`config.mk`:
```
export PLATFORM = asap7
export DESIGN_NAME = dma_copy
export DESIGN_NICKNAME = d
export VERILOG_FILES = /design/src/rtl/dma_copy.sv
export SDC_FILE = /design/constraint.sdc
export NUM_CORES = 1
export LEC_CHECK = 0
export BUFFER_PORTS_ARGS = -buffer_cell BUFx4_ASAP7_75t_R
export CORE_MARGIN = 3
export CORE_UTILIZATION = 59
export CORNER = BC
export CTS_BUF_LIST = BUFx8_ASAP7_75t_R
export CTS_CLUSTER_DIAMETER = 20
export CTS_CLUSTER_SIZE = 24
export DETAILED_ROUTE_END_ITERATION = 6
export PLACE_DENSITY = 0.81
export SLEW_MARGIN = 20
export SYNTH_ARGS = -nofsm -noshare
export SYNTH_HDL_FRONTEND = slang
export SYNTH_SLANG_ARGS = --single-unit
```
`constraint.sdc`:
```
# times in ps, capacitances in fF
create_clock -name clk -period 360 [get_ports clk]
set_input_delay 72 -clock clk [delete_from_list [all_inputs] [get_ports clk]]
set_output_delay 72 -clock clk [all_outputs]
set_load 3 [all_outputs]
```
`src/rtl/dma_copy.sv`:
```
// Memory-to-memory copy engine: alternates bus reads and writes, using halfword
// transfers while at least two bytes remain (when enabled), byte transfers otherwise.
//
// state | meaning
// IDLE  | waiting for start; latches src/dst/len
// RD    | read request at src_cur outstanding
// WR    | write request of captured data at dst_cur outstanding
// DONE  | one-cycle completion pulse
module dma_copy #(
  parameter int HALFWORD_EN = 1
) (
  input  logic        clk,
  input  logic        rst,
  input  logic        start,
  input  logic [15:0] src,
  input  logic [15:0] dst,
  input  logic [15:0] len,
  output logic        busy,
  output logic        done,
  output logic        valid,
  output logic [15:0] addr,
  output logic [15:0] wdata,
  output logic [1:0]  wstrb,
  input  logic [15:0] rdata,
  input  logic        ready
);

  localparam bit HW = (HALFWORD_EN != 0);

  typedef enum logic [1:0] {IDLE, RD, WR, DONE} state_t;

  state_t      state, state_n;
  logic [15:0] src_cur, dst_cur, rem, data_buf;
  logic [15:0] src_n, dst_n, rem_n, buf_n;
  logic [15:0] step_cur, step_n, rem_dec;
  logic        valid_n, busy_n, done_n;
  logic [15:0] addr_n, wdata_n;
  logic [1:0]  wstrb_n;

  always_ff @(posedge clk or posedge rst) begin
    if (rst) begin
      state    <= IDLE;
      src_cur  <= '0;
      dst_cur  <= '0;
      rem      <= '0;
      data_buf <= '0;
      valid    <= 1'b0;
      busy     <= 1'b0;
      done     <= 1'b0;
      addr     <= '0;
      wdata    <= '0;
      wstrb    <= 2'b00;
    end else begin
      state    <= state_n;
      src_cur  <= src_n;
      dst_cur  <= dst_n;
      rem      <= rem_n;
      data_buf <= buf_n;
      valid    <= valid_n;
      busy     <= busy_n;
      done     <= done_n;
      addr     <= addr_n;
      wdata    <= wdata_n;
      wstrb    <= wstrb_n;
    end
  end

  always_comb begin
    state_n  = state;
    src_n    = src_cur;
    dst_n    = dst_cur;
    rem_n    = rem;
    buf_n    = data_buf;
    step_cur = (HW && rem >= 16'd2) ? 16'd2 : 16'd1;
    rem_dec  = rem - step_cur;

    case (state)
      IDLE: begin
        if (start) begin
          src_n   = src;
          dst_n   = dst;
          rem_n   = len;
          state_n = (len == 16'd0) ? DONE : RD;
        end
      end
      RD: begin
        if (ready) begin
          buf_n   = (step_cur == 16'd2) ? rdata : {8'h00, rdata[7:0]};
          state_n = WR;
        end
      end
      WR: begin
        if (ready) begin
          src_n   = src_cur + step_cur;
          dst_n   = dst_cur + step_cur;
          rem_n   = rem_dec;
          state_n = (rem_dec == 16'd0) ? DONE : RD;
        end
      end
      DONE:    state_n = IDLE;
      default: state_n = IDLE;
    endcase

    // Outputs are registered from the next-state view so they line up with the state.
    step_n  = (HW && rem_n >= 16'd2) ? 16'd2 : 16'd1;
    valid_n = (state_n == RD) || (state_n == WR);
    busy_n  = (state_n != IDLE);
    done_n  = (state_n == DONE);
    addr_n  = addr;
    wdata_n = wdata;
    wstrb_n = 2'b00;
    if (state_n == RD) begin
      addr_n = src_n;
    end else if (state_n == WR) begin
      addr_n  = dst_n;
      wdata_n = buf_n;
      wstrb_n = (step_n == 16'd2) ? 2'b11 : 2'b01;
    end
  end

endmodule

```
`asap7_excerpts/config.mk`:
```
# Some lines of asap7/config.mk
# The design's config.mk overrides what is set with ?=.
export DONT_USE_CELLS          = *x1p*_ASAP7* *xp*_ASAP7*
export DONT_USE_CELLS          += SDF* ICG*
export PLACE_DENSITY ?= 0.60
export MIN_ROUTING_LAYER       ?= M2
export MIN_CLK_ROUTING_LAYER   ?= M4
export MAX_ROUTING_LAYER       ?= M7
```
`asap7_excerpts/tech.lef`:
```
# Some lines of asap7/lef/asap7_tech_1x_201209.lef
LAYER M1
  TYPE ROUTING ;
  DIRECTION VERTICAL ;
  PITCH 0.036 ;
  WIDTH 0.018 ;
END M1
LAYER M2
  TYPE ROUTING ;
  DIRECTION HORIZONTAL ;
  WIDTH 0.018 ;
  PITCH 0.045 0.036 ;
END M2
LAYER M3
  TYPE ROUTING ;
  DIRECTION VERTICAL ;
  PITCH 0.036 ;
  WIDTH 0.018 ;
END M3
LAYER M4
  TYPE ROUTING ;
  DIRECTION HORIZONTAL ;
  PITCH 0.048 ;
  WIDTH 0.024 ;
END M4
LAYER M5
  TYPE ROUTING ;
  DIRECTION VERTICAL ;
  PITCH 0.048 ;
  WIDTH 0.024 ;
END M5
LAYER M6
  TYPE ROUTING ;
  DIRECTION HORIZONTAL ;
  PITCH 0.064 ;
  WIDTH 0.032 ;
END M6
LAYER M7
  TYPE ROUTING ;
  DIRECTION VERTICAL ;
  PITCH 0.064 ;
  WIDTH 0.032 ;
  TYPE ROUTING ;
  DIRECTION VERTICAL ;
END M7
# Some lines of asap7/lef/asap7sc7p5t_28_R_1x_220121a.lef
SITE asap7sc7p5t
  CLASS CORE ;
  SIZE 0.054 BY 0.270 ;
END asap7sc7p5t
```
`asap7_excerpts/setRC.tcl`:
```
# Some lines of asap7/setRC.tcl
# kohm/um and fF/um, for estimates until the routed wires are extracted.
set_layer_rc -layer M2 -resistance 4.62311E-02 -capacitance 1.84542E-01
set_layer_rc -layer M3 -resistance 3.63251E-02 -capacitance 1.53955E-01
set_layer_rc -layer M4 -resistance 2.03083E-02 -capacitance 1.89434E-01
set_layer_rc -layer M5 -resistance 1.93005E-02 -capacitance 1.71593E-01
set_layer_rc -layer M6 -resistance 1.18619E-02 -capacitance 1.76146E-01
set_layer_rc -layer M7 -resistance 1.25311E-02 -capacitance 1.47030E-01
set_wire_rc -signal -resistance 3.23151E-02 -capacitance 1.73323E-01
set_wire_rc -clock -resistance 5.13971E-02 -capacitance 1.44549E-01
```
`asap7_excerpts/cells.lib`:
```
/* An excerpt, not the whole library; the values are those that the flow read. Cells: for some kinds
   of gate, the type with the most instances after synthesis (run 1). It also covers part of the
   worst setup path after synthesis (run 1). Delay tables are given for some arcs of that path, cut
   to the rows and columns near its slews and loads. Where several tables fit an arc's edges, the
   slowest sets its delay; tables that set no delay on this path are left out. Further tables are
   examples, with their first few index points only. All files have the units and conditions of the
   first. Everything else is left out. */
/* asap7/lib/NLDM/asap7sc7p5t_AO_RVT_FF_nldm_211120.lib.gz */
library (asap7sc7p5t_AO_RVT_FF_nldm_211120) {
  delay_model : table_lookup;
  capacitive_load_unit (1,ff);
  leakage_power_unit : "1pW";
  time_unit : "1ps";
  voltage_unit : "1V";
  nom_temperature : 0;
  nom_voltage : 0.77;
  operating_conditions (PVT_0P77V_0C) {
    process : 1;
    temperature : 0;
    voltage : 0.77;
  }
  power_lut_template (power_template_7x7_x1) {
    variable_1 : input_transition_time;
    variable_2 : total_output_net_capacitance;
  }
  cell (AO21x1_ASAP7_75t_R) {
    area : 0.08748;
    leakage_power () {
      value : 82.0151;
    }
    pin (Y) {
      direction : output;
      function : "(A1 * A2) + (B)";
      internal_power () {
        related_pin : "B";
        when : "(!A1 * !A2)";
        rise_power (power_template_7x7_x1) {
          index_1 ("5, 10, 20");
          index_2 ("0.72, 1.44");
          values ( \
            "0.124563, 0.130423", \
            "0.118582, 0.123404", \
            "0.11508, 0.119451" \
          );
        }
      }
    }
    pin (A1) {
      direction : input;
      capacitance : 0.620008;
      rise_capacitance : 0.620008;
      fall_capacitance : 0.611597;
    }
    pin (A2) {
      direction : input;
      capacitance : 0.634173;
      rise_capacitance : 0.634173;
      fall_capacitance : 0.634001;
    }
    pin (B) {
      direction : input;
      capacitance : 0.634463;
      rise_capacitance : 0.626818;
      fall_capacitance : 0.634463;
    }
  }
}
/* asap7/lib/NLDM/asap7sc7p5t_INVBUF_RVT_FF_nldm_220122.lib.gz */
library (asap7sc7p5t_INVBUF_RVT_FF_nldm_211120) {
  lu_table_template (delay_template_7x7_x1) {
    variable_1 : input_net_transition;
    variable_2 : total_output_net_capacitance;
  }
  cell (BUFx6f_ASAP7_75t_R) {
    area : 0.1458;
    pin (Y) {
      direction : output;
      function : "A";
      timing () {
        related_pin : "A";
        timing_sense : positive_unate;
        timing_type : combinational;
        cell_fall (delay_template_7x7_x1) {
          index_1 ("5, 10, 20");
          index_2 ("2.88, 5.76, 11.52");
          values ( \
            "11.6621, 13.293, 16.0337", \
            "13.3651, 14.9841, 17.745", \
            "16.4406, 18.0847, 20.795" \
          );
        }
      }
    }
    pin (A) {
      direction : input;
      capacitance : 1.33316;
      rise_capacitance : 1.33316;
      fall_capacitance : 1.32962;
    }
  }
  cell (INVx1_ASAP7_75t_R) {
    area : 0.04374;
    leakage_power () {
      value : 32.6162;
    }
    pin (Y) {
      direction : output;
      function : "!A";
    }
    pin (A) {
      direction : input;
      capacitance : 0.683716;
      rise_capacitance : 0.683678;
      fall_capacitance : 0.683716;
    }
  }
}
/* asap7/lib/NLDM/asap7sc7p5t_SIMPLE_RVT_FF_nldm_211120.lib.gz */
library (asap7sc7p5t_SIMPLE_RVT_FF_nldm_250407) {
  lu_table_template (delay_template_7x7) {
    variable_1 : input_net_transition;
    variable_2 : total_output_net_capacitance;
  }
  cell (OR5x1_ASAP7_75t_R) {
    area : 0.11664;
    pin (Y) {
      direction : output;
      function : "(A) + (B) + (C) + (D) + (E)";
      timing () {
        related_pin : "C";
        timing_sense : positive_unate;
        timing_type : combinational;
        cell_fall (delay_template_7x7) {
          index_1 ("5, 10");
          index_2 ("0.72, 1.44");
          values ( \
            "29.7342, 32.9143", \
            "30.6795, 33.8577" \
          );
        }
      }
    }
    pin (A) {
      direction : input;
      capacitance : 0.56734;
      rise_capacitance : 0.56734;
      fall_capacitance : 0.565436;
    }
    pin (B) {
      direction : input;
      capacitance : 0.522478;
      rise_capacitance : 0.511084;
      fall_capacitance : 0.522478;
    }
    pin (C) {
      direction : input;
      capacitance : 0.520474;
      rise_capacitance : 0.508527;
      fall_capacitance : 0.520474;
    }
    pin (D) {
      direction : input;
      capacitance : 0.52088;
      rise_capacitance : 0.508005;
      fall_capacitance : 0.52088;
    }
    pin (E) {
      direction : input;
      capacitance : 0.561649;
      rise_capacitance : 0.547954;
      fall_capacitance : 0.561649;
    }
  }
  cell (XNOR2x2_ASAP7_75t_R) {
    area : 0.16038;
    pin (Y) {
      direction : output;
      function : "(A * B) + (!A * !B)";
      timing () {
        related_pin : "B";
        timing_sense : negative_unate;
        timing_type : combinational;
        when : "!A";
        cell_fall (delay_template_7x7) {
          index_1 ("5, 10, 20");
          index_2 ("1.44, 2.88");
          values ( \
            "24.56, 27.1547", \
            "25.7601, 28.3497", \
            "27.6704, 30.2613" \
          );
        }
      }
    }
    pin (A) {
      direction : input;
      capacitance : 1.08224;
      rise_capacitance : 1.07583;
      fall_capacitance : 1.08224;
    }
    pin (B) {
      direction : input;
      capacitance : 1.01434;
      rise_capacitance : 1.01434;
      fall_capacitance : 0.918217;
    }
  }
}
/* asap7/lib/NLDM/asap7sc7p5t_SEQ_RVT_FF_nldm_220123.lib */
library (asap7sc7p5t_SEQ_RVT_FF_nldm_220123) {
  lu_table_template (delay_template_7x7) {
    variable_1 : input_net_transition;
    variable_2 : total_output_net_capacitance;
  }
  power_lut_template (passive_power_template_7x1) {
    variable_1 : input_transition_time;
  }
  cell (DFFASRHQNx1_ASAP7_75t_R) {
    area : 0.37908;
    leakage_power () {
      value : 190.671;
    }
    pin (QN) {
      direction : output;
      function : "IQN";
      timing () {
        related_pin : "CLK";
        timing_sense : non_unate;
        timing_type : rising_edge;
        cell_rise (delay_template_7x7) {
          index_1 ("5, 10, 20");
          index_2 ("2.88, 5.76");
          values ( \
            "46.3054, 55.9834", \
            "47.8334, 57.5094", \
            "50.5411, 60.2201" \
          );
        }
      }
    }
    pin (CLK) {
      direction : input;
      capacitance : 0.503152;
      rise_capacitance : 0.503152;
      fall_capacitance : 0.502958;
      internal_power () {
        when : "(!D * !RESETN * !SETN * !QN)";
        rise_power (passive_power_template_7x1) {
          index_1 ("5, 10");
          values ( \
            "0.3345, 0.32966" \
          );
        }
      }
    }
    pin (D) {
      direction : input;
      capacitance : 0.623429;
      rise_capacitance : 0.623429;
      fall_capacitance : 0.620511;
    }
    pin (RESETN) {
      direction : input;
      capacitance : 0.802909;
      rise_capacitance : 0.802909;
      fall_capacitance : 0.800303;
    }
    pin (SETN) {
      direction : input;
      capacitance : 1.16446;
      rise_capacitance : 1.16211;
      fall_capacitance : 1.16446;
    }
    ff (IQN,IQNN) {
      clear : "!SETN";
      clocked_on : "CLK";
      next_state : "!D";
      preset : "!RESETN";
    }
  }
}
```
# The excerpt's cells in the synthesized netlist (run 1)
[synth_cell_usage]
columns = ["cell_type", "count", "area_um2"]
rows = [
  ["DFFASRHQNx1", 103, 39.045],
  ["INVx1", 84, 3.674],
  ["AO21x1", 57, 4.986],
  ["OR5x1", 8, 0.933],
  ["XNOR2x2", 5, 0.802],
  ["BUFx6f", 1, 0.146],
  ["types not in the excerpt (33)", 364, 38.214],
  ["total", 622, 87.801],
]

# Cell delays on the worst setup path before layout (run 1)
# OpenSTA, ideal clock, no wires.
[synth_launch]
kind = "reg2reg"
launch_clock_arrival_ps = 0.0
[synth_arcs]
columns = ["cell_type", "pins", "edges", "input_transition_ps", "fanout", "load_cap_fF", "arc_delay_ps", "t_out_ps"]
rows = [
  ["DFFASRHQNx1", "CLK -> QN", "rise -> rise", 0.0, 7, 4.86, 51.4, 51.4],
  ["AND3x1", "A -> Y", "rise -> rise", 38.7, 6, 4.83, 35.8, 87.2],
  ["AND5x1", "D -> Y", "rise -> rise", 33.1, 2, 1.74, 35.3, 122.5],
  ["OR3x1", "C -> Y", "rise -> rise", 18.5, 1, 1.01, 15.3, 137.7],
  ["XNOR2x2", "B -> Y", "rise -> fall", 8.8, 2, 1.13, 24.9, 162.7],
  ["OR5x1", "C -> Y", "fall -> fall", 7.8, 1, 0.65, 30.0, 192.6],
  ["OA21x2", "A2 -> Y", "fall -> fall", 10.9, 1, 1.33, 18.4, 211.0],
  ["BUFx6f", "A -> Y", "fall -> fall", 7.8, 9, 7.68, 15.2, 226.2],
  ["INVx3", "A -> Y", "fall -> rise", 9.9, 10, 5.95, 10.1, 236.3],
  ["BUFx3", "A -> Y", "rise -> rise", 14.1, 10, 7.27, 20.2, 256.4],
  ["AND3x1", "B -> Y", "rise -> rise", 17.7, 1, 0.53, 18.5, 274.9],
  ["AO221x1", "C -> Y", "rise -> rise", 8.4, 1, 0.62, 14.3, 289.2],
]
[synth_capture]
arrival_ps = 289.2
required_ps = 345.1
path_slack_ps = 55.9

==> impl_metrics.env, run 1 <==
export IMPL_ant_nets=0
export IMPL_grt_pass1_vias=6574
export IMPL_diodes=0
export IMPL_place_ws_ps=38.5
export IMPL_cp_end_kind="register"
export IMPL_remaining_drc_errors=0
export IMPL_cts_resized=0
export IMPL_critPathMaxFanout=15
export IMPL_rsz0062_at_grt="false"
export IMPL_setup_viol=0
export IMPL_ys_seq_area_share_pct=44.5
export IMPL_via_per_inst=7.84
export IMPL_routed_via_count=7134
export IMPL_drive_gt1_share_pct=26.9
export IMPL_gp_congestion=0.562
export IMPL_syn_avg_cell_area_sq_um=0.141
export IMPL_syn_cell_area_sq_um=87.8
export IMPL_powerDensity_nw_per_um2=23000
export IMPL_hold_path_class="register to register"
export IMPL_initialDrtViolationCount=178
export IMPL_h_tree_depth=3
export IMPL_cts_buffer_depth=2
export IMPL_cts_root_buf="BUFx8"
export IMPL_ioPinCount=105
export IMPL_core_area_sq_um=144
export IMPL_p_leak_nw=49.8
export IMPL_cts_sinks=103
export IMPL_drv_slew=0
export IMPL_clk_pin_slew_worst_paths_ps=16
export IMPL_tightest_slew_ps=120
export IMPL_nets=885
export IMPL_cts_setup_buffers=0
export IMPL_cts_tree="built"
export IMPL_dieArea_sq_um=331
export IMPL_portBuffers=104
export IMPL_final_min_clock_period_ps=327
export IMPL_ir_drop_v=0.00680
export IMPL_outcome="finished clean"
export IMPL_syn_inst=622
export IMPL_cts_buffers_inserted=9
export IMPL_max_cap_violations=0
export IMPL_worstSetupPathType="register to register"
export IMPL_hpwlAfterDp_microns=1730
export IMPL_path_cells="AND4x1, AND5x1, OR3x1, XNOR2x2, OR5x1, OA21x2, XNOR2x1, INVx2, OA211x2"
export IMPL_dieHeight_microns=18.2
export IMPL_wl_per_cell_microns=2.53
export IMPL_dieWidth_microns=18.2
export IMPL_synthToLayoutAreaGrowth_pct=21.4
export IMPL_grt_pass1_wl_microns=3550
export IMPL_wl_microns=2300
export IMPL_cp_arrival_ps=356
export IMPL_critical_path_max_stage_delay_ps=56
export IMPL_hold_violations=0
export IMPL_fin_crit_sh_pct=90.9
export IMPL_max_freq_mhz=3050
export IMPL_relSlewSlack_pct=62.4
export IMPL_fin_setup_tns_ps=0
export IMPL_initial_core_util_pct=60.8
export IMPL_dpl_cell_count=894
export IMPL_clock_skew_ps=3.91
export IMPL_synth_seq_cells=103
export IMPL_firstDrtPassIters=4
export IMPL_row_count=44
export IMPL_clk_latency_ps=44
export IMPL_final_cells=910
export IMPL_crit_path_start_kind="register"
export IMPL_critPathSlowestCell="DFFASRHQNx1"
export IMPL_finalInstanceArea_sq_um=107
export IMPL_cts_hold_buf=0
export IMPL_grt_overflow_total=0
export IMPL_cp_required_ps=389
export IMPL_grt_usage_pct=8.35
export IMPL_yosysWarnings=1
export IMPL_worst_slack_ps=32.6
export IMPL_synth_cell_types=39
export IMPL_grt_max_degree=45
export IMPL_dpl_cell_area_sq_um=104
[worst max-delay path: cells and delay by family, from the launching register on]
kind                   cells  cell delay (ps)
flip-flops                 1               56
AO/OA/AOI/OAI              2               46
buffers and inverters      1               16
AND/OR/NAND/NOR            4              124
XOR/XNOR                   2               68
[report_power, final]
part	switching, mW	internal, mW
Clock	0.167	0.128
Sequential	0.208	0.728
Combinational	0.630	0.587
[layout by cell type (no fill, tap or decap), types with 3 or more instances in the layout]
cell and count:
AND2x2 21, AND3x1 29, AND4x1 13, AND4x2 3
AND5x1 4, AO21x1 57, AO221x1 29, AO222x2 4
AO22x1 6, AO32x1 20, AOI211x1 6, AOI21x1 12
BUFx3 13, BUFx4 104, BUFx8 9, DFFASRHQNx1 103
INVx1 83, INVx2 3, NAND2x1 41, NOR2x1 25
OA211x2 5, OA21x2 32, OAI21x1 14, OAI22x1 8
OR2x2 12, OR3x1 15, OR4x1 15, OR5x1 8
TIEHIx1 103, XNOR2x2 5
[cells by family (layout without fill, tap and decap cells)]
| group | Yosys count | count (layout) | share of synthesized area [%] |
|---|---|---|---|
| XOR/XNOR | 7 | 7 | 1.31 |
| other | 1 | 103 | 0.0498 |
| flip-flops | 103 | 103 | 44.5 |
| AND/OR/NAND/NOR | 191 | 191 | 20.4 |
| AO/OA/AOI/OAI | 198 | 198 | 26.3 |
| buffers and inverters | 122 | 220 | 7.51 |
[cell type report]
| cell class | count | area, sq um |
|---|---|---|
| tie | 103 | 4.51 |
| clock inverter | 7 | 1.08 |
| clock buffer | 9 | 1.57 |
| sequential | 103 | 39.0 |
| timing repair buffer | 118 | 11.9 |
| tap | 88 | 2.57 |
| multi-input combinational | 396 | 42.1 |
| fill | 747 | 37.7 |
| inverter | 86 | 3.82 |
[cells in the mapped netlist, drive strengths merged]
cell type    n  share of area [%]
DFFASRHQN  103                 44
AOI221       2               0.46
AND5         4               0.53
OR5          8                1.1
AO21        57                5.7
AO22         6               0.90
INV         86                4.3
NOR3         2               0.37
NAND2       41                4.1
NAND3        2               0.37
AO222        4               0.80
AOI22        2               0.33
OR2         12                1.2
OR3         15                1.5
NOR2        26                2.7
AND4        16                1.9
BUF         36                3.2
AO221       29                4.8
OAI22        8                1.3
AND2        21                2.1
AND3        29                2.9
OR4         15                1.7
TIEHI        1              0.050
AO211        1               0.27
AOI211       6                1.2
OA21        32                3.7
OAI21       14                1.9
AO32        20                2.7
AOI21       12                1.6
OA211        5               0.66
XNOR2        7                1.3
[per-layer routing]
metal | track usage, % | up-vias | wire (microns)
M6 | 0 | 0 | 0
M5 | 3.72 | 0 | 144
M7 | 0 | - | 0
M2 | 17.7 | 3819 | 726
M3 | 16.2 | 708 | 1080
M1 | - | 2517 | -
M4 | 3.27 | 90 | 355
[path summary, 6_finish.rpt]
kind / start / endpoint / slack [ps] / cells past startpoint
hold reg to reg: data_buf[13] / data_buf[13] / 36 / 1
min in group asynchronous: rst / addr[11] / 53 / 2
hold / removal: data_buf[13] / data_buf[13] / 36 / 1
setup reg to reg: rem[4] / addr[3] / 33 / 9
setup / recovery: rem[4] / addr[3] / 33 / 9
max in group asynchronous: rst / rem[8] / 227 / 3
[metrics by stage]
stage | total power, mW | hold slack [ps] | utilization (%)
after floorplan | 1.88 | 35.1 | -
after global placement | 2.13 | 35.8 | 72.0
after detailed placement | 2.15 | 36.1 | 72.0
after CTS | 2.44 | 36.3 | 73.9
after global routing | 2.53 | 37.3 | 73.9
final | 2.45 | 36.3 | 73.9
[flip-flops by register name (all words and copies together) (netlist names)]
name      count
state         2
valid         1
wdata        16
addr         16
rem          16
done          1
src_cur      16
data_buf     16
dst_cur      16
busy          1
wstrb         2
Power figures use the tool's default switching activity.
==> inputs of run 2 (changes only) <==
--- a/config.mk
+++ b/config.mk
@@ -5,14 +5,14 @@
 export SDC_FILE = /design/constraint.sdc
 export NUM_CORES = 1
 export LEC_CHECK = 0
-export BUFFER_PORTS_ARGS = -buffer_cell BUFx4_ASAP7_75t_R
 export CORE_MARGIN = 3
-export CORE_UTILIZATION = 59
+export CORE_UTILIZATION = 65
 export CORNER = BC
 export CTS_BUF_LIST = BUFx8_ASAP7_75t_R
 export CTS_CLUSTER_DIAMETER = 20
 export CTS_CLUSTER_SIZE = 24
 export DETAILED_ROUTE_END_ITERATION = 6
+export DONT_BUFFER_PORTS = 1
 export PLACE_DENSITY = 0.81
 export SLEW_MARGIN = 20
 export SYNTH_ARGS = -nofsm -noshare
==> impl_metrics.env, run 2 (same netlist as run 1, synthesis figures left out) <==
export IMPL_hold_violations=0
export IMPL_diodes=0
export IMPL_cts_tree="built"
export IMPL_portBuffers=0
export IMPL_relSlewSlack_pct=47.1
export IMPL_r2r_start="rem[4]"
export IMPL_nets=780
export IMPL_outcome="finished clean"
export IMPL_critPathMaxFanout=15
export IMPL_finalInstanceArea_sq_um=95.6
export IMPL_dpl_cell_area_sq_um=93.1
export IMPL_ff2ff_path_depth=9
export IMPL_gp_congestion=0.549
export IMPL_p_leak_nw=41.6
export IMPL_r2r_end="addr[12]"
export IMPL_total_power_mw=2.29
export IMPL_clock_skew_ps=3.56
export IMPL_setup_viol=0
export IMPL_tightest_slew_ps=169
export IMPL_dieHeight_microns=17.6
export IMPL_cts_setup_buffers=0
export IMPL_drv_slew=0
export IMPL_whs_path_depth=2
export IMPL_fin_crit_sh_pct=93.1
export IMPL_powerDensity_nw_per_um2=23900
export IMPL_dieArea_sq_um=311
export IMPL_rsz0062_at_grt="false"
export IMPL_initial_core_util_pct=67.0
export IMPL_seqPwrFrac_pct=40.9
export IMPL_hpwlAfterDp_microns=1670
export IMPL_path_depth=9
export IMPL_post_route_util_pct=72.9
export IMPL_cp_end_kind="register"
export IMPL_wl_m2_microns=678
export IMPL_grt_usage_pct=8.34
export IMPL_crit_path_start_kind="register"
export IMPL_row_count=42
export IMPL_min_from="dst[8]"
export IMPL_routed_via_count=6674
export IMPL_cts_sinks=103
export IMPL_max_freq_mhz=2980
export IMPL_hold_path_class="input pin to register"
export IMPL_wl_m3_microns=1010
export IMPL_critPathTopFamily="simple AND/OR/NAND/NOR gates"
export IMPL_layout_common_cells="DFFASRHQNx1 (103), TIEHIx1 (103), INVx1 (83)"
export IMPL_p_int_mw=1.31
export IMPL_r2r_slack_ps=25
export IMPL_multi_input_area_sq_um=42.1
export IMPL_final_cells=801
export IMPL_cp_arrival_ps=364
export IMPL_grt_pass1_wl_microns=3270
export IMPL_wl_per_cell_microns=2.73
export IMPL_cp_required_ps=389
export IMPL_grt_max_degree=48
export IMPL_via_per_inst=8.33
export IMPL_grt_pass1_vias=5851
export IMPL_remaining_drc_errors=0
export IMPL_p_sw_share_pct=42.5
export IMPL_nFillCells=642
export IMPL_drive_gt1_share_pct=16.2
export IMPL_fin_hold_ws_ps=30.4
export IMPL_core_area_sq_um=131
export IMPL_clockPowerShare_pct=12.7
export IMPL_min_to="dst_cur[8]"
export IMPL_max_cap_violations=0
export IMPL_regArea_sq_um=39.0
export IMPL_initialDrtViolationCount=281
export IMPL_critPathSlowestCell="DFFASRHQNx1"
export IMPL_worst_slack_ps=24.7
export IMPL_synthToLayoutAreaGrowth_pct=8.85
export IMPL_critical_path_max_stage_delay_ps=56
export IMPL_wl_microns=2190
export IMPL_place_ws_ps=32.5
export IMPL_switchingPower_uw=972
export IMPL_final_min_clock_period_ps=335
export IMPL_clk_pin_slew_worst_paths_ps=16
export IMPL_dieWidth_microns=17.6
export IMPL_power_frac_comb_pct=46.4
export IMPL_dr_wl_m4_microns=360
export IMPL_grt_overflow_total=0
export IMPL_cts_buffers_inserted=9
export IMPL_worstSetupPathType="register to register"
export IMPL_ir_drop_v=0.00736
export IMPL_cts_hold_buf=0
export IMPL_cts_resized=0
export IMPL_path_cells="AND4x1, AND5x1, OR3x1, XNOR2x2, OR5x1, OA21x2, XNOR2x1, INVx2, OA211x2"
export IMPL_cts_buffer_depth=2
export IMPL_clk_latency_ps=43
export IMPL_dpl_cell_count=785
export IMPL_fin_setup_tns_ps=0
export IMPL_h_tree_depth=3
export IMPL_ioPinCount=105
export IMPL_firstDrtPassIters=4
export IMPL_cts_root_buf="BUFx8"
export IMPL_cp_num_buf_inv=1
export IMPL_ant_nets=0
run 2: cell count changes in the layout (fill, tap and decap cells not counted):
cell / change
CKINVDCx5p33: -1
INVx4: -2
INVx3: +1
BUFx3: -1
INVx5: +2
BUFx4: -104
run 2: how the worst max path moves through the flow:
stage / start / end / slack [ps]
global placement: rem[4] / addr[3] / 37
floorplan: rem[13] / addr[0] / 56
finish: rem[4] / addr[12] / 25
detailed placement: rem[4] / addr[12] / 33
CTS: rem[4] / addr[12] / 30
global route: rem[4] / addr[3] / 19
run 2: final cells by class:
| class | count | area share, % |
|---|---|---|
| tie cells | 103 | 4.71 |
| inverters | 86 | 4.00 |
| multi-input cells | 396 | 44.1 |
| well taps | 84 | 2.56 |
| clock buffers | 9 | 1.65 |
| clock inverters | 7 | 0.900 |
| flip-flops and latches | 103 | 40.9 |
| repair buffers | 13 | 1.25 |
run 2: per-layer routing:
layer  part of all wire [%]  vias to the layer above  track usage (%)
M1                        -                     2305                -
M2                       31                     3630             18.0
M3                       46                      637             15.7
M4                       16                      102             3.64
M5                      6.5                        0             3.76
M6                        0                        0                0
M7                        0                        -                0
run 2: power groups by stage:
stage                     Combinational [mW]  Sequential [mW]  Clock, mW
final                                   1.06            0.936      0.290
after global routing                    1.11            0.947      0.302
after CTS                               1.06            0.931      0.290
after detailed placement                1.06            0.940          0
after global placement                  1.04            0.936          0
after floorplan                        0.980            0.904          0
==> inputs of run 3 (changes only) <==
--- a/config.mk
+++ b/config.mk
@@ -13,7 +13,7 @@
 export CTS_CLUSTER_SIZE = 24
 export DETAILED_ROUTE_END_ITERATION = 6
 export DONT_BUFFER_PORTS = 1
-export PLACE_DENSITY = 0.81
+export PLACE_DENSITY = 0.82
 export SLEW_MARGIN = 20
 export SYNTH_ARGS = -nofsm -noshare
 export SYNTH_HDL_FRONTEND = slang
==> impl_metrics.env, run 3 (same netlist as run 1, synthesis figures left out) <==
export IMPL_outcome="finished clean"
export IMPL_cts_sinks=103
export IMPL_wl_per_cell_microns=2.76
export IMPL_p_leak_nw=41.6
export IMPL_crit_top_cell="AND4x1"
export IMPL_worstSetupPathType="register to register"
export IMPL_critical_path_max_stage_delay_ps=60
export IMPL_fin_setup_tns_ps=0
export IMPL_initial_core_util_pct=67.0
export IMPL_rsz0062_at_grt="false"
export IMPL_synthToLayoutAreaGrowth_pct=8.98
export IMPL_initialDrtViolationCount=233
export IMPL_diodes=0
export IMPL_r2r_end="addr[12]"
export IMPL_cts_tree="built"
export IMPL_cp_arrival_ps=366
export IMPL_cp_end_kind="register"
export IMPL_layout_common_cells="DFFASRHQNx1 (103), TIEHIx1 (103), INVx1 (84)"
export IMPL_post_route_util_pct=73.0
export IMPL_crit_path_start_kind="register"
export IMPL_grt_usage_pct=8.48
export IMPL_drive_gt1_share_pct=16.0
export IMPL_startpoint="rem[4]"
export IMPL_wl_microns=2210
export IMPL_cts_buffer_depth=2
export IMPL_grt_pass1_wl_microns=3320
export IMPL_clk_latency_ps=44
export IMPL_critPathSlowestCell="AND4x1"
export IMPL_clockPowerShare_pct=12.4
export IMPL_clk_pin_slew_worst_paths_ps=15
export IMPL_ir_drop_v=0.00741
export IMPL_via_per_inst=8.50
export IMPL_dieHeight_microns=17.6
export IMPL_power_frac_comb_pct=46.5
export IMPL_dieWidth_microns=17.6
export IMPL_r2r_slack_ps=32
export IMPL_grt_pass1_vias=6030
export IMPL_gp_congestion=0.565
export IMPL_hpwlAfterDp_microns=1660
export IMPL_ff2ff_path_depth=8
export IMPL_ant_nets=0
export IMPL_path_cells="AND4x1, AND4x1, AOI211x1, AND4x1, OA21x2, AO221x1, OR3x1, OA211x2"
export IMPL_firstDrtPassIters=4
export IMPL_final_min_clock_period_ps=328
export IMPL_remaining_drc_errors=0
export IMPL_ioPinCount=105
export IMPL_core_area_sq_um=131
export IMPL_portBuffers=0
export IMPL_dieArea_sq_um=311
export IMPL_grt_max_degree=58
export IMPL_p_sw_share_pct=42.4
export IMPL_row_count=42
export IMPL_cts_root_buf="BUFx8"
export IMPL_setup_viol=0
export IMPL_hold_path_class="input pin to asynchronous set/reset pin"
export IMPL_fin_crit_sh_pct=91.0
export IMPL_grt_overflow_total=0
export IMPL_clock_skew_ps=3.53
export IMPL_hold_violations=0
export IMPL_relSlewSlack_pct=66.5
export IMPL_cts_resized=0
export IMPL_powerDensity_nw_per_um2=23800
export IMPL_drv_slew=0
export IMPL_max_freq_mhz=3050
export IMPL_cts_buffers_inserted=9
export IMPL_r2r_start="rem[4]"
export IMPL_fin_hold_ws_ps=28.6
export IMPL_tightest_slew_ps=107
export IMPL_nets=780
export IMPL_seqPwrFrac_pct=41.1
export IMPL_cp_required_ps=398
export IMPL_p_int_mw=1.31
export IMPL_h_tree_depth=3
export IMPL_cts_setup_buffers=0
export IMPL_routed_via_count=6811
export IMPL_max_cap_violations=0
export IMPL_switchingPower_uw=967
export IMPL_cts_hold_buf=0
export IMPL_critPathMaxFanout=12
run 3: power groups by stage:
stage          sequential [mW]  combinational (mW)  clock (mW)
2_1_floorplan            0.904               0.980           0
3_3_place_gp             0.939                1.04           0
3_5_place_dp             0.942                1.05           0
4_1_cts                  0.933                1.06       0.285
5_1_grt                  0.949                1.10       0.297
6_report                 0.937                1.06       0.283
run 3: layout make-up:
class,instances,area (sq um)
Multi-Input combinational cell,396,42.1
Sequential cell,103,39.0
Fill cell,677,35.4
Tie cell,103,4.51
Inverter,86,3.82
Tap cell,84,2.45
Clock buffer,9,1.57
Timing Repair Buffer,13,1.20
Clock inverter,7,0.977
run 3: worst max-delay path by stage:
stage	end	slack, ps	cells past startpoint
floorplan	addr[0]	56	11
global placement	addr[12]	45	9
detailed placement	addr[12]	43	8
CTS	addr[12]	39	8
global route	addr[12]	27	8
finish	addr[12]	32	8
run 3: critical path: cells and delay by family, from the launching register on:
| kind | cells | cell delay (ps) |
|---|---|---|
| compound gates | 4 | 115 |
| flops | 1 | 56 |
| simple gates | 4 | 146 |
run 3: per-layer routing:
layer | up-vias | routed length, microns | global-route usage [%] | share of wire (%)
M1 | 2307 | - | - | -
M2 | 3675 | 654 | 18.2 | 30
M3 | 732 | 1010 | 16.0 | 46
M4 | 97 | 406 | 3.76 | 18
M5 | 0 | 134 | 3.69 | 6.1
M6 | 0 | 0 | 0 | 0
M7 | - | 0 | 0 | 0
run 3: through the flow:
| step | area [sq um] | std cells | power (mW) | setup slack (ps) |
|---|---|---|---|---|
| finish | 95.7 | 801 | 2.28 | 32.4 |
| global route | 95.7 | 801 | 2.35 | 26.9 |
| CTS | 95.7 | 801 | 2.28 | 39.2 |
| detailed placement | 93.1 | 785 | 1.99 | 42.7 |
| global placement | 93.1 | 785 | 1.98 | 45.0 |
| floorplan | 92.3 | 724 | 1.88 | 55.9 |
